==> src/rtl/mem_port_arbiter.sv <==
// Arbiter sharing one single-port memory between instruction fetch and data access.
// One transaction in flight at a time; data wins ties unless fetch has been starved.
module mem_port_arbiter #(
   parameter int unsigned ADDR_WIDTH   = 32,
   parameter int unsigned DATA_WIDTH   = 32,
   parameter int unsigned STARVE_MAX   = 4,
   parameter int unsigned STARVE_WIDTH = 3
) (
   input  logic                  clk_i,
   input  logic                  rst_i,
   input  logic                  if_req_i,
   input  logic [ADDR_WIDTH-1:0] if_addr_i,
   output logic [DATA_WIDTH-1:0] if_rdata_o,
   output logic                  if_valid_o,
   input  logic                  d_req_i,
   input  logic                  d_we_i,
   input  logic [ADDR_WIDTH-1:0] d_addr_i,
   input  logic [DATA_WIDTH-1:0] d_wdata_i,
   output logic [DATA_WIDTH-1:0] d_rdata_o,
   output logic                  d_valid_o,
   output logic                  mem_req_o,
   output logic                  mem_we_o,
   output logic [ADDR_WIDTH-1:0] mem_addr_o,
   output logic [DATA_WIDTH-1:0] mem_wdata_o,
   input  logic                  mem_gnt_i,
   input  logic                  mem_rvalid_i,
   input  logic [DATA_WIDTH-1:0] mem_rdata_i,
   output logic                  stall_f_o,
   output logic                  stall_m_o
);

   typedef enum logic [1:0] {StIdle, StReq, StWait, StResp} stateT;
   typedef enum logic {OwnFetch, OwnData} ownerT;

   localparam logic [STARVE_WIDTH-1:0] StarveMax = STARVE_WIDTH'(STARVE_MAX);

   stateT                   stateQ, stateD;
   ownerT                   ownerQ, ownerD;
   logic [STARVE_WIDTH-1:0] starveCntQ, starveCntD;
   logic [ADDR_WIDTH-1:0]   addrQ, addrD;
   logic                    weQ, weD;
   logic [DATA_WIDTH-1:0]   wdataQ, wdataD;
   logic [DATA_WIDTH-1:0]   ifRdataQ, ifRdataD;
   logic [DATA_WIDTH-1:0]   dRdataQ, dRdataD;
   logic                    fetchStarved;
   logic                    takeData;

   always_ff @(posedge clk_i or negedge rst_i) begin
      if (!rst_i) begin
         stateQ     <= StIdle;
         ownerQ     <= OwnFetch;
         starveCntQ <= '0;
         addrQ      <= '0;
         weQ        <= 1'b0;
         wdataQ     <= '0;
         ifRdataQ   <= '0;
         dRdataQ    <= '0;
      end else begin
         stateQ     <= stateD;
         ownerQ     <= ownerD;
         starveCntQ <= starveCntD;
         addrQ      <= addrD;
         weQ        <= weD;
         wdataQ     <= wdataD;
         ifRdataQ   <= ifRdataD;
         dRdataQ    <= dRdataD;
      end
   end

   always_comb begin
      stateD       = stateQ;
      ownerD       = ownerQ;
      starveCntD   = starveCntQ;
      addrD        = addrQ;
      weD          = weQ;
      wdataD       = wdataQ;
      ifRdataD     = ifRdataQ;
      dRdataD      = dRdataQ;
      fetchStarved = starveCntQ >= StarveMax;
      takeData     = d_req_i && (!if_req_i || !fetchStarved);

      unique case (stateQ)
         StIdle: begin
            if (takeData) begin
               ownerD = OwnData;
               addrD  = d_addr_i;
               weD    = d_we_i;
               wdataD = d_wdata_i;
               stateD = StReq;
               // Only grants that made fetch wait count towards starvation.
               if (if_req_i && !fetchStarved) begin
                  starveCntD = starveCntQ + 1'b1;
               end
            end else if (if_req_i) begin
               ownerD     = OwnFetch;
               addrD      = if_addr_i;
               weD        = 1'b0;
               wdataD     = '0;
               starveCntD = '0;
               stateD     = StReq;
            end
         end
         StReq: begin
            if (mem_gnt_i) begin
               stateD = StWait;
            end
         end
         StWait: begin
            if (mem_rvalid_i) begin
               if (ownerQ == OwnFetch) begin
                  ifRdataD = mem_rdata_i;
               end else if (!weQ) begin
                  dRdataD = mem_rdata_i;
               end
               stateD = StResp;
            end
         end
         StResp: begin
            stateD = StIdle;
         end
      endcase
   end

   always_comb begin
      mem_req_o   = stateQ == StReq;
      mem_we_o    = (stateQ == StReq) && weQ;
      mem_addr_o  = addrQ;
      mem_wdata_o = wdataQ;
      if_valid_o  = (stateQ == StResp) && (ownerQ == OwnFetch);
      d_valid_o   = (stateQ == StResp) && (ownerQ == OwnData);
      if_rdata_o  = ifRdataQ;
      d_rdata_o   = dRdataQ;
      stall_f_o   = if_req_i && !if_valid_o;
      stall_m_o   = d_req_i && !d_valid_o;
   end

endmodule

==> config.mk <==
export PLATFORM = ihp-sg13g2
export DESIGN_NAME = mem_port_arbiter
export DESIGN_NICKNAME = d
export VERILOG_FILES = /design/src/rtl/mem_port_arbiter.sv
export SDC_FILE = /design/constraint.sdc
export NUM_CORES = 1
export LEC_CHECK = 0
export BUFFER_PORTS_ARGS = -buffer_cell sg13g2_buf_2
export CELL_PAD_IN_SITES_DETAIL_PLACEMENT = 0
export CELL_PAD_IN_SITES_GLOBAL_PLACEMENT = 2
export CORE_MARGIN = 20
export CORE_UTILIZATION = 29
export DETAILED_ROUTE_END_ITERATION = 8
export HOLD_SLACK_MARGIN = 0.15
export PLACE_DENSITY = 0.88
export SYNTH_ARGS = -nofsm -noshare
export SYNTH_HDL_FRONTEND = slang
export SYNTH_SLANG_ARGS = --single-unit
==> constraint.sdc <==
create_clock -name clk_i -period 1 [get_ports clk_i]
set_input_delay 0.05 -clock clk_i [delete_from_list [all_inputs] [get_ports clk_i]]
set_output_delay 0.05 -clock clk_i [all_outputs]
set_load 0.02 [all_outputs]
==> results of run 1 <==
[flip-flops by register name (all words and copies together), names as in the netlist]
signal / cells
ownerQ: 1
mem_wdata_o: 32
mem_addr_o: 32
d_rdata_o: 32
if_rdata_o: 32
starveCntQ: 3
weQ: 1
stateQ: 2
[cells by family (layout without fill, tap and decap cells)]
| group | Yosys count | count (layout) |
|---|---|---|
| buffers and inverters | 66 | 595 |
| AO/OA/AOI/OAI | 104 | 104 |
| flip-flops | 135 | 135 |
| AND/OR/NAND/NOR | 91 | 91 |
| multiplexers | 64 | 64 |
[through the flow]
step | hold slack [ns] | area (µm²) | util | cells
final | 0.238 | 17500 | 0.514 | 989
after global routing | 0.203 | 17500 | 0.514 | 989
after CTS | 0.200 | 17200 | 0.506 | 977
after detailed placement | 0.226 | 13400 | 0.394 | 784
after global placement | 0.224 | 13400 | 0.394 | 784
after floorplan | 0.147 | 10200 | - | 460
[layout by cell type (no fill, tap or decap), types with 32 or more instances in the layout]
cell                  Yosys  routed
sg13g2_a21o_1            36      36
sg13g2_dlygate4sd3_1      0     134
sg13g2_buf_2             18     292
sg13g2_and2_1            37      36
sg13g2_a21oi_1           32      32
sg13g2_inv_1             35      42
sg13g2_nand2_1           36      36
sg13g2_mux2_1            64      64
sg13g2_buf_1              8      45
sg13g2_dfrbpq_1         135     133
sg13g2_a22oi_1           32      32
sg13g2_buf_8              4      51
[path summary, 6_finish.rpt]
| check | from | end | slack, ns | depth (start not counted) |
|---|---|---|---|---|
| setup / recovery | stateQ[0]$_DFFE_PN0P_ | mem_we_o | 0.007 | 4 |
| hold / removal | if_addr_i[5] | mem_addr_o[5]$_DFFE_PN0P_ | 0.24 | 4 |
| setup reg to reg | stateQ[0]$_DFFE_PN0P_ | mem_wdata_o[5]$_DFFE_PN0P_ | 0.007 | 7 |
| hold reg to reg | mem_addr_o[22]$_DFFE_PN0P_ | mem_addr_o[22]$_DFFE_PN0P_ | 0.29 | 2 |
| max in group asynchronous | rst_i | if_rdata_o[23]$_DFFE_PN0P_ | 0.28 | 5 |
| min in group asynchronous | rst_i | ownerQ$_DFFE_PN0P_ | 0.43 | 4 |
[routing by layer]
layer   share of wire  GRT usage  wire (µm)  vias up
Metal2           0.52      0.186      15900     2487
Metal1              -          -          -     2740
Metal4          0.022    0.00153        669        2
Metal3           0.46      0.126      14100      113
Metal5        0.00029          0          9        -
[cell type report]
| cell class | instances | area (µm²) |
|---|---|---|
| clock buffers | 49 | 1500 |
| clock inverters | 7 | 38.1 |
| fillers | 1780 | 16500 |
| inverters | 35 | 191 |
| multi-input cells | 259 | 3080 |
| flip-flops and latches | 135 | 6620 |
| repair buffers | 504 | 6020 |
[power by group]
part           internal [mW]  total [mW]  switching, mW
registers               10.8        11.7          0.851
clock network           4.76        6.74           1.98
logic                   3.90        7.80           3.90
[repair_timing]
item | CTS | global route
endpoints found under the hold margin | 187 | 0
gates resized for setup | 11 | 19
hold buffers | 134 | 0
pin swaps | 0 | 5
setup buffers | 3 | 12
endpoints found under the setup margin | 4 | 94
[worst register-to-register path, delay by kind of cell, from the launching register on]
| family | cells | stage delay, ns |
|---|---|---|
| AND/OR/NAND/NOR | 2 | 0.17 |
| buffers and inverters | 3 | 0.30 |
| flip-flops | 1 | 0.19 |
| AO/OA/AOI/OAI | 2 | 0.21 |
==> flow_results.org, run 1 <==
** Run status
- The run finished, with violations left.
- Failing checks :: max-fanout violations

** Pwr
- In this run the static leakage power is 1230 nW.
- After layout, the design draws a total of 26.2 mW.
- Largest vdd supply drop :: 0.0196 V
- For this design the ratio of total power to cell area is around 1500 mW/mm².

** Setup path
- Arrival time of the worst setup path :: ~0.94 ns
- The largest single stage delay on the critical path is 0.19 ns.
- The signal on the critical path passes through buf_8, nor2b_2, and2_2, buf_8.
- The worst setup path is of the flip-flop to primary output kind.
- Data required time at the worst endpoint :: 0.95 ns
- By instance count, the cell type seen most on the critical path is sg13g2_buf_8.
- Kind of end point of the critical path :: primary output
- The slowest stage of the critical path belongs to the cell sg13g2_dfrbpq_2.
- Along the worst path, the maximum fanout reaches 4.
- Bufs and invs on worst path :: 2
- Nature of the critical path startpoint :: flip-flop
- CP top delay family :: simple AND/OR/NAND/NOR gates

** Synthesis
- For this run, the register share of the synthesized area comes to 0.648.
- The biggest area contributor in the post-synthesis netlist is sg13g2_dfrbpq_1.
- After synthesis, the largest family of logic cells by area is multiplexers.
- Post-synthesis mux area share :: 0.114
- Basic-gate share of the synthesized area counting and, or, nand and nor cells :: 0.0769
- Area share of the largest cell type after synthesis :: 0.648
- Top area cells in the synthesized netlist :: sg13g2_dfrbpq_1, sg13g2_mux2_1, sg13g2_a21o_1
- Post-synthesis instance area :: about 0.010 mm²
- Number of synthesized register bits :: 135
- Of the total synthesized cell area, the portion taken by XOR and XNOR cells is 0.
- Syn_nets :: 595
- Fraction of the mapped netlist area in compound gates :: 0.111
- Synthesis produced 460 cells.
- List of most frequent post-synthesis cells :: sg13g2_dfrbpq_1, sg13g2_mux2_1, sg13g2_and2_1
- In this run the mean area of a mapped cell was between 20 and 25 µm².
- Yosys cell types :: 24
- For this run, the leading register cell type out of synthesis is sg13g2_dfrbpq_1.
- Synth warnings :: 1
- Most frequently used cell type in the post-synthesis netlist :: sg13g2_dfrbpq_1

** Clock network
- TritonCTS created ~50 clock buffers.
- TritonCTS built the clock tree.
- Maximum buffer depth of the clock tree :: 3
- Cell at the root of the clock tree :: sg13g2_buf_8
- Post-CTS clock slew at the launch and capture registers of the worst setup and hold paths :: 0.03 ns
- The clock drives around 140 sinks.
- Skew-Pair Late Insertion Delay :: 0.37 ns
- The H-tree generated during clock tree synthesis spans 5 levels.

** Floorplan
- Total number of tap cells :: 0
- From left edge to right edge, the die measures 228 µm.
- The initialized floorplan defines between 40 and 50 standard-cell rows.
- Height of the die :: 228 µm
- Ports placed on the boundary :: 269
- The die covers approximately 0.052 mm².
- Initial Util :: 0.301
- The region available for standard cell placement spans 0.0340 mm².

** Global route
- The first global-routing pass estimated between 40,000 and 50,000 µm of wire.
- Global routing usage summed across all routing layers :: 0.0766
- The number of antenna violations at the first check in global routing was 0.
- Vias in the first global route :: 5,704
- Entering global routing, the biggest net connects 17 pins.
- Total congestion overflow :: 0

** Detailed routing
- Post-detailed-route DRC marker count :: 0
- Antenna Violating Nets Remaining :: 0
- 1st-pass router iterations :: 4
- After detailed routing, the number of vias per cell comes to 5.40.
- Total wirelength of the detailed-routed design :: about 30,000 µm
- Iter 0 DRT Violations :: 253
- Dividing the detail-routed wire length by the instance count gives around 31 µm.
- Count of vias placed by the detailed router :: 5,342

** STA
- Final cycle utilization of the critical path :: 0.993
- Final Setup Violations :: 0
- Subtracting the final worst setup slack from the clock period gives 0.993 ns.
- Derived from the worst setup path, the maximum achievable clock frequency is about 1000 MHz.
- Measured against its own limit, the worst slew margin works out to 0.905.
- Total negative slack for setup checks :: 0 ns
- Setup repair after global routing missed its margin :: true
- The count of pins over their slew limit came to 0.
- The count of final hold-check violations was 0.
- The clock arrives with between 0.006 and 0.007 ns of skew.
- Worst Setup Slack, final :: 0.00668 ns
- The max-fanout violation count is 1.
- Worst Max-Slew Pin Slew :: ~0.24 ns

** Run
- Max cap viols :: 0

** Final layout
- From synthesis to final layout, the design area changed by 70.9%.
- Final #Nets :: 1,119
- Number of diodes added for antenna fixing :: 0
- Of the cells placed in the final design, the portion with a size suffix greater than 1 is 0.386.

** Placement
- Post-Place Worst Slack :: -0.00624 ns
- Global placer's final weighted congestion :: 0.607
- Detailed placement HPWL :: 22,000 µm
- Number of input and output port buffers inserted :: 268

** Worst hold path
- The worst hold path belongs to the class input pin to flip-flop.
Note: power is estimated with default switching activity, not from simulation.
==> run 2, diff against run 1 <==
- GPL_ROUTABILITY_DRIVEN: unset -> 0
- RECOVER_POWER: unset -> 25
- REMOVE_ABC_BUFFERS: unset -> 1
==> flow_results.org, run 2 (synthesis results as in run 1) <==
** Run status
- Run status :: finished with violations
- The checks that failed: max-fanout violations, negative setup slack.

** Floorplan
- Core footprint :: 0.0340 mm² (unchanged)
- The number of rows created at floorplan came to 48 (unchanged).
- The width of the die is 228 µm (unchanged).
- The starting density of the core is 0.301 (unchanged).
- Die ar. :: 0.0518 mm² (unchanged)
- Height of the die :: 228 µm (unchanged)
- Total number of tap cells :: 0 (unchanged)
- Ports placed on the boundary :: 269 (unchanged)

** Placement
- Detailed placement HPWL :: 21,900 µm (-0.32%)
- The count of buffers inserted at the top-level ports is 268 (unchanged).
- The number of placed cells counting well taps was 776 (-1.0%).
- The area after detailed placement was 0.0133 mm² (-0.47%).

** Detailed routing
- Total Metal4 wirelength after detailed routing :: 680 µm (+1.6%)
- Post-detailed-route DRC marker count :: 0 (unchanged)
- WL Metal2 :: 16,700 µm (+4.6%)
- Total length of routed Metal3 wires :: 12,900 µm (-8.7%)
- Iter 0 DRT Violations :: 195 (-23%)
- Antenna Violating Nets Remaining :: 0 (unchanged)
- Drt via density :: 5.44 (+0.63%)
- Count of vias placed by the detailed router :: 5,305 (-0.69%)
- The detailed-router iteration count before antenna repair is 4 (unchanged).
- Wirelength per Cell :: 31.0 µm (-0.27%)
- The aggregate routed wire length is 30,200 µm (-1.6%).

** Setup path
- Data required time at the worst endpoint :: 0.95 ns (about the same)
- Traced cell by cell, the critical path runs through buf_2, and3_2, nor2b_1, buf_2.
- The arrival time of data at the critical path endpoint is 0.96 ns (+0.02 ns).
- Largest driver fanout on the critical path :: 4 (unchanged)
- Class of the most critical setup path :: flip-flop to primary output
- Cell with the largest stage delay on the worst path :: sg13g2_dfrbpq_2
- Maximum cell stage delay along the critical path :: 0.19 ns (about the same)
- Kind of end point of the critical path :: primary output
- Nature of the critical path startpoint :: flip-flop
- Critical path's most frequent cell :: sg13g2_buf_2

** Global route
- Total congestion overflow :: 0 (unchanged)
- Global routing usage summed across all routing layers :: 0.0758 (-0.000786)
- Largest net degree at the start of global routing :: 17 (unchanged)
- First-pass GRT wire length :: 44,000 µm (+0.13%)
- The via count of the first global-routing pass is 5,822 (+2.1%).
- Initial antenna violation count :: 0 (unchanged)

** Final layout
- The final design instance area without fill is 0.0176 mm² (+0.68%).
- Final #Nets :: 1,106 (-1.2%)
- Syn-to-layout area delta :: 72.1%
- The fraction of layout cells with a size suffix above 1 was 0.391 (+0.00514).
- Non-filler cells in the finished layout :: 976 (-1.3%)
- Most common cell after layout, fill and taps aside :: sg13g2_buf_2
- In the layout the commonest cells are sg13g2_buf_2, sg13g2_dlygate4sd3_1, sg13g2_dfrbpq_1.
- The diode insertion count for antenna repair came to 0 (unchanged).

** STA
- Setup repair after global routing could not meet its margin everywhere.
- Max Transition Viols Final :: 0 (unchanged)
- The max-fanout violation count is 1 (unchanged).
- The minimum clock period came to 1.01 ns (+0.0205 ns).
- The final count of negative-setup-slack endpoints is 4 (+4).
- Clock tree skew after final layout :: 0.00771 ns (+0.000855 ns)
- The highest achievable clock rate came to 986 MHz (-2.0%).
- The relative slew slack is 0.878 (-0.0267).
- WHS :: 0.231 ns (-0.00621 ns)
- Total negative slack for setup checks :: -0.0364 ns (-0.0364 ns)
- Worst Max-Slew Pin Slew :: 0.305 ns (+0.0671 ns)
- Final hold violation count :: 0 (unchanged)
- Final cycle utilization of the critical path :: 1.01 (+0.0205)
- Worst Setup Slack, final :: -0.0138 ns (-0.0205 ns)

** Clock network
- The maximum level of the CTS H-tree is 5 (unchanged).
- Clock tree synthesis selected as its root buffer the cell sg13g2_buf_8.
- The clock sink count came to 135 (unchanged).
- The source-to-sink clock delay at the later pin of the worst-skew pair is 0.37 ns (about the same).
- The clock transition at the register clock pins on the worst setup and hold paths after CTS is 0.02 ns (about the same).
- The number of buffers inserted during clock tree synthesis came to 49 (unchanged).
- TritonCTS built the clock tree.
- The clock tree buffer depth came to 3 (unchanged).

** Pwr
- Power density cells :: 1500 mW/mm² (about the same)
- Largest vdd supply drop :: 0.0227 V (+16%)
- The standby leakage power is 1230 nW (-0.15%).
- PnR Total Power :: 26.4 mW (+0.64%)

** Run
- The number of max-capacitance violations reported was 0 (unchanged).

** Worst hold path
- Class of the tightest hold or removal check :: input pin to flip-flop
-- run 2: changes by cell type in the layout (fill, tap and decap cells not counted), moves of 3 or more --
cell            change
sg13g2_a21oi_1      -5
sg13g2_a21oi_2      +5
sg13g2_buf_1        -4
sg13g2_buf_16       +4
sg13g2_buf_2       -17
sg13g2_buf_8        +3
-- run 2: cell type report --
cell class / instances / area (µm²)
multi-input cells: 259 / 3120
clock buffers: 49 / 1500
repair buffers: 491 / 6110
inverters: 35 / 191
flip-flops and latches: 135 / 6620
clock inverters: 7 / 38.1
fillers: 1766 / 16400
-- run 2: where the power goes --
group          total (mW)  switching [mW]  internal [mW]
sequential           11.7           0.858           10.8
clock                6.74            1.98           4.76
combinational        7.95            3.89           4.06
total                26.4            6.74           19.6
-- run 2: routing by layer --
layer   global-route usage  share of wire
Metal3               0.116           0.43
Metal2               0.195           0.55
Metal5                   0              0
Metal4            0.000935          0.022
-- run 2: path summary, 6_finish.rpt --
kind | to | slack [ns] | cells past startpoint | startpoint
max in group asynchronous | mem_addr_o[7]$_DFFE_PN0P_ | 0.04 | 4 | rst_i
min in group asynchronous | mem_addr_o[16]$_DFFE_PN0P_ | 0.50 | 2 | rst_i
worst max register to register | d_rdata_o[10]$_DFFE_PN0P_ | 0 | 7 | stateQ[0]$_DFFE_PN0P_
worst min-delay path | mem_addr_o[6]$_DFFE_PN0P_ | 0.23 | 4 | if_addr_i[6]
worst min register to register | mem_addr_o[10]$_DFFE_PN0P_ | 0.29 | 2 | mem_addr_o[10]$_DFFE_PN0P_
worst max-delay path | stall_m_o | -0.01 | 4 | stateQ[1]$_DFFE_PN0P_
-- run 2: repair_timing --
item | 4_1_cts | 5_1_grt
setup buffers | 6 | 5
setup endpoints to repair | 20 | 112
resized for setup | 18 | 40
hold buffers | 134 | 0
pin swaps | 2 | 6
endpoints found under the hold margin | 143 | 0
cloned | 0 | 0
-- run 2: critical path, delay by kind of cell, from the launching register on --
family | cells | cell delay, ns
flip-flops | 1 | 0.19
buffers and inverters | 2 | 0.19
AND/OR/NAND/NOR | 2 | 0.22
-- run 2: through the flow --
step | worst slack [ns] | utilization
2_1_floorplan | -1.60 | -
3_5_place_dp | -0.0135 | 0.392
6_report | -0.0138 | 0.517
4_1_cts | -0.0200 | 0.506
5_1_grt | -0.0777 | 0.517
3_3_place_gp | 0.00150 | 0.392
==> run 3, diff against run 2 <==
- GPL_TIMING_DRIVEN: unset -> 0
==> flow_results.org, run 3 (synthesis results as in run 1) <==
** Clock network
- The clock tree buffer depth was 3 (unchanged).
- Cell at the root of the clock tree :: sg13g2_buf_8
- Number of buffers created by CTS :: 49 (unchanged)
- The clock sink count came to 135 (unchanged).
- Skew-Pair Late Insertion Delay :: 0.37 ns (about the same)
- TritonCTS built the clock tree.
- Deepest level of the CTS H-tree :: 5 (unchanged)
- Post-CTS clock slew at the launch and capture registers of the worst setup and hold paths :: 0.03 ns (about the same)

** Worst hold path
- The path class of the tightest hold or removal check is input pin to asynchronous set/reset pin.

** STA
- Final hold violation count :: 0 (unchanged)
- Max Clk Rate :: 944 MHz (-4.3%)
- Setup repair after global routing missed its margin :: true
- The final setup TNS is -3.77 ns (-3.73 ns).
- Clock period minus final worst setup slack :: 1.06 ns (+0.0461 ns)
- Max-fanout violation count :: 1 (unchanged)
- Worst Setup Slack, final :: -0.0599 ns (-0.0461 ns)
- The final period utilization is 1.06 (+0.0461).
- Worst slew margin relative to its limit :: 0.895 (+0.0163)
- Worst Max-Slew Pin Slew :: 0.264 ns (-0.0408 ns)
- The clock skew came to 0.00663 ns (-0.00109 ns).
- Final Setup Violations :: 103 (+99)
- The count of pins over their slew limit was 0 (unchanged).

** Setup path
- Timing startpoint of the critical path :: stateQ[1]$_DFFE_PN0P_
- The highest net fanout along the worst path is 6 (+2).
- The kind of cell with the highest combined delay along the critical path is buffers and inverters.
- The critical path in this run is classified as flip-flop to flip-flop.
- STA classifies the critical path startpoint as a flip-flop.
- Sequence of cells on the critical path :: buf_1, nor2_2, o21ai_1, buf_4, buf_16, buf_16, and2_1, a21o_1
- The slowest stage of the critical path belongs to the cell sg13g2_dfrbpq_2.
- The number of cells on the critical path came to 8 (+4).
- Maximum cell stage delay along the critical path :: 0.19 ns (about the same)
- The count of cells along the worst register-to-register path was 8 (+1).
- The arrival time of data at the critical path endpoint is 1.31 ns (+0.35 ns).
- Data required time at the worst endpoint :: 1.25 ns (+0.30 ns)
- Kind of end point of the critical path :: flip-flop
- Bufs and invs on worst path :: 4 (+2)
- Counting stages on the worst path, the most repeated cell is sg13g2_buf_16.
- The startpoint identified for the worst register-to-register timing path is stateQ[1]$_DFFE_PN0P_.

** Global route
- Total congestion overflow :: 0 (unchanged)
- Global routing usage summed across all routing layers :: 0.0800 (+0.00419)
- Vias in the first global route :: 5,731 (-1.6%)
- The largest net degree at the start of global routing came to 17 (unchanged).
- Initial antenna violation count :: 0 (unchanged)
- The wire length of the first global-routing pass was 45,800 µm (+4.0%).

** Floorplan
- The floorplan die area came to 0.0518 mm² (unchanged).
- The starting density of the core came to 0.301 (unchanged).
- Width of the die :: 228 µm (unchanged)
- The number of rows created at floorplan is 48 (unchanged).
- Ports placed on the boundary :: 269 (unchanged)
- Total number of tap cells :: 0 (unchanged)
- Core footprint :: 0.0340 mm² (unchanged)
- Height of the die :: 228 µm (unchanged)

** Run status
- Run status :: finished with violations
- Failing checks :: max-fanout violations, negative setup slack

** Pwr
- The total power density per cell area was 1520 mW/mm² (+1.0%).
- Leakage :: 1200 nW (-1.8%)
- The peak supply drop came to 0.0190 V (-16%).
- PnR Total Power :: 27.5 mW (+4.3%)

** Final layout
- Number of diodes added for antenna fixing :: 0 (unchanged)
- Final #Nets :: 1,112 (+0.54%)
- Combined area of the multi-input logic cells :: 0.00326 mm² (+4.6%)
- Flip-flop and latch area :: 0.00662 mm² (about the same)
- The area growth from synthesis to layout is 77.6%.
- Total of fill cells in the finished design :: 1,727 (-2.2%)
- Share of final-layout standard cells stronger than drive strength 1 :: 0.430 (+0.0383)
- Most common cell after layout, fill and taps aside :: sg13g2_buf_2
- Highest-count cells in the layout ignoring fill and taps :: sg13g2_buf_2, sg13g2_dlygate4sd3_1, sg13g2_dfrbpq_1

** Detailed routing
- 1st-pass router iterations :: 4 (unchanged)
- Post-detailed-route DRC marker count :: 0 (unchanged)
- The number of nets with antenna violations after detailed routing is 0 (unchanged).
- The total via count after detailed routing came to 5,382 (+1.5%).
- Iter 0 DRT Violations :: 261 (+34%)
- Wirelength per Cell :: 33.2 µm (+7.1%)
- The per-cell via count in the routed design came to 5.48 (+0.83%).
- Total wirelength of the detailed-routed design :: 32,600 µm (+7.8%)

** Placement
- The half-perimeter wire length of the detailed placement result is 22,400 µm (+2.3%).
- The count of buffers inserted at the top-level ports was 268 (unchanged).

** Run
- The number of max-capacitance violations reported was 0 (unchanged).
-- run 3: changes by cell type in the layout (fill, tap and decap cells not counted), sizes merged --
cell,before,now
dlygate4sd3,134,133
buf,406,413
-- run 3: stage by stage --
step / cells / utilization / area (µm²) / hold WS, ns / worst slack, ns
after floorplan: 429 / - / 9880 / 0.147 / -1.60
after global placement: 697 / 0.363 / 12300 / 0.220 / -3.26
after detailed placement: 766 / 0.377 / 12800 / 0.223 / -0.531
after CTS: 970 / 0.506 / 17200 / -0.127 / -0.0671
after global routing: 982 / 0.534 / 18100 / 0.169 / -0.116
final: 982 / 0.534 / 18100 / 0.169 / -0.0599
-- run 3: cell type report --
cell class,count,area share
multi-input cells,259,0.180
flip-flops and latches,135,0.365
clock inverters,7,0.00210
repair buffers,497,0.360
clock buffers,49,0.0829
inverters,35,0.0105
-- run 3: worst paths after layout --
path,end,slack (ns)
worst max-delay path,mem_wdata_o[23]$_DFFE_PN0P_,-0.06
worst min-delay path,mem_wdata_o[31]$_DFFE_PN0P_,0.17
worst max register to register,mem_wdata_o[23]$_DFFE_PN0P_,-0.06
worst min register to register,mem_addr_o[3]$_DFFE_PN0P_,0.29
max in group asynchronous,mem_addr_o[14]$_DFFE_PN0P_,0.16
min in group clk_i,mem_addr_o[22]$_DFFE_PN0P_,0.23
-- run 3: timing repair --
action | 4_1_cts | 5_1_grt
pin swaps | 6 | 22
setup endpoints to repair | 142 | 140
hold endpoints to repair | 134 | 2
cloned | 0 | 0
hold buffers | 132 | 1
gates resized for setup | 98 | 92
setup buffers | 20 | 12
-- run 3: routing by layer --
metal	wire [µm]	GRT usage
Metal5	0	0
Metal2	18400	0.211
Metal4	1100	0.00502
Metal3	13100	0.115
-- run 3: worst reg2reg max path, delay by kind of cell, from the launching register on --
kind	cells	stage delay [ns]
buf+inv	4	0.37
simple gates	2	0.14
flops	1	0.19
compound gates	2	0.24
-- run 3: power by group --
group	switching, mW	internal, mW
combinational	4.19	4.85
sequential	0.846	10.8
clock	2.04	4.76
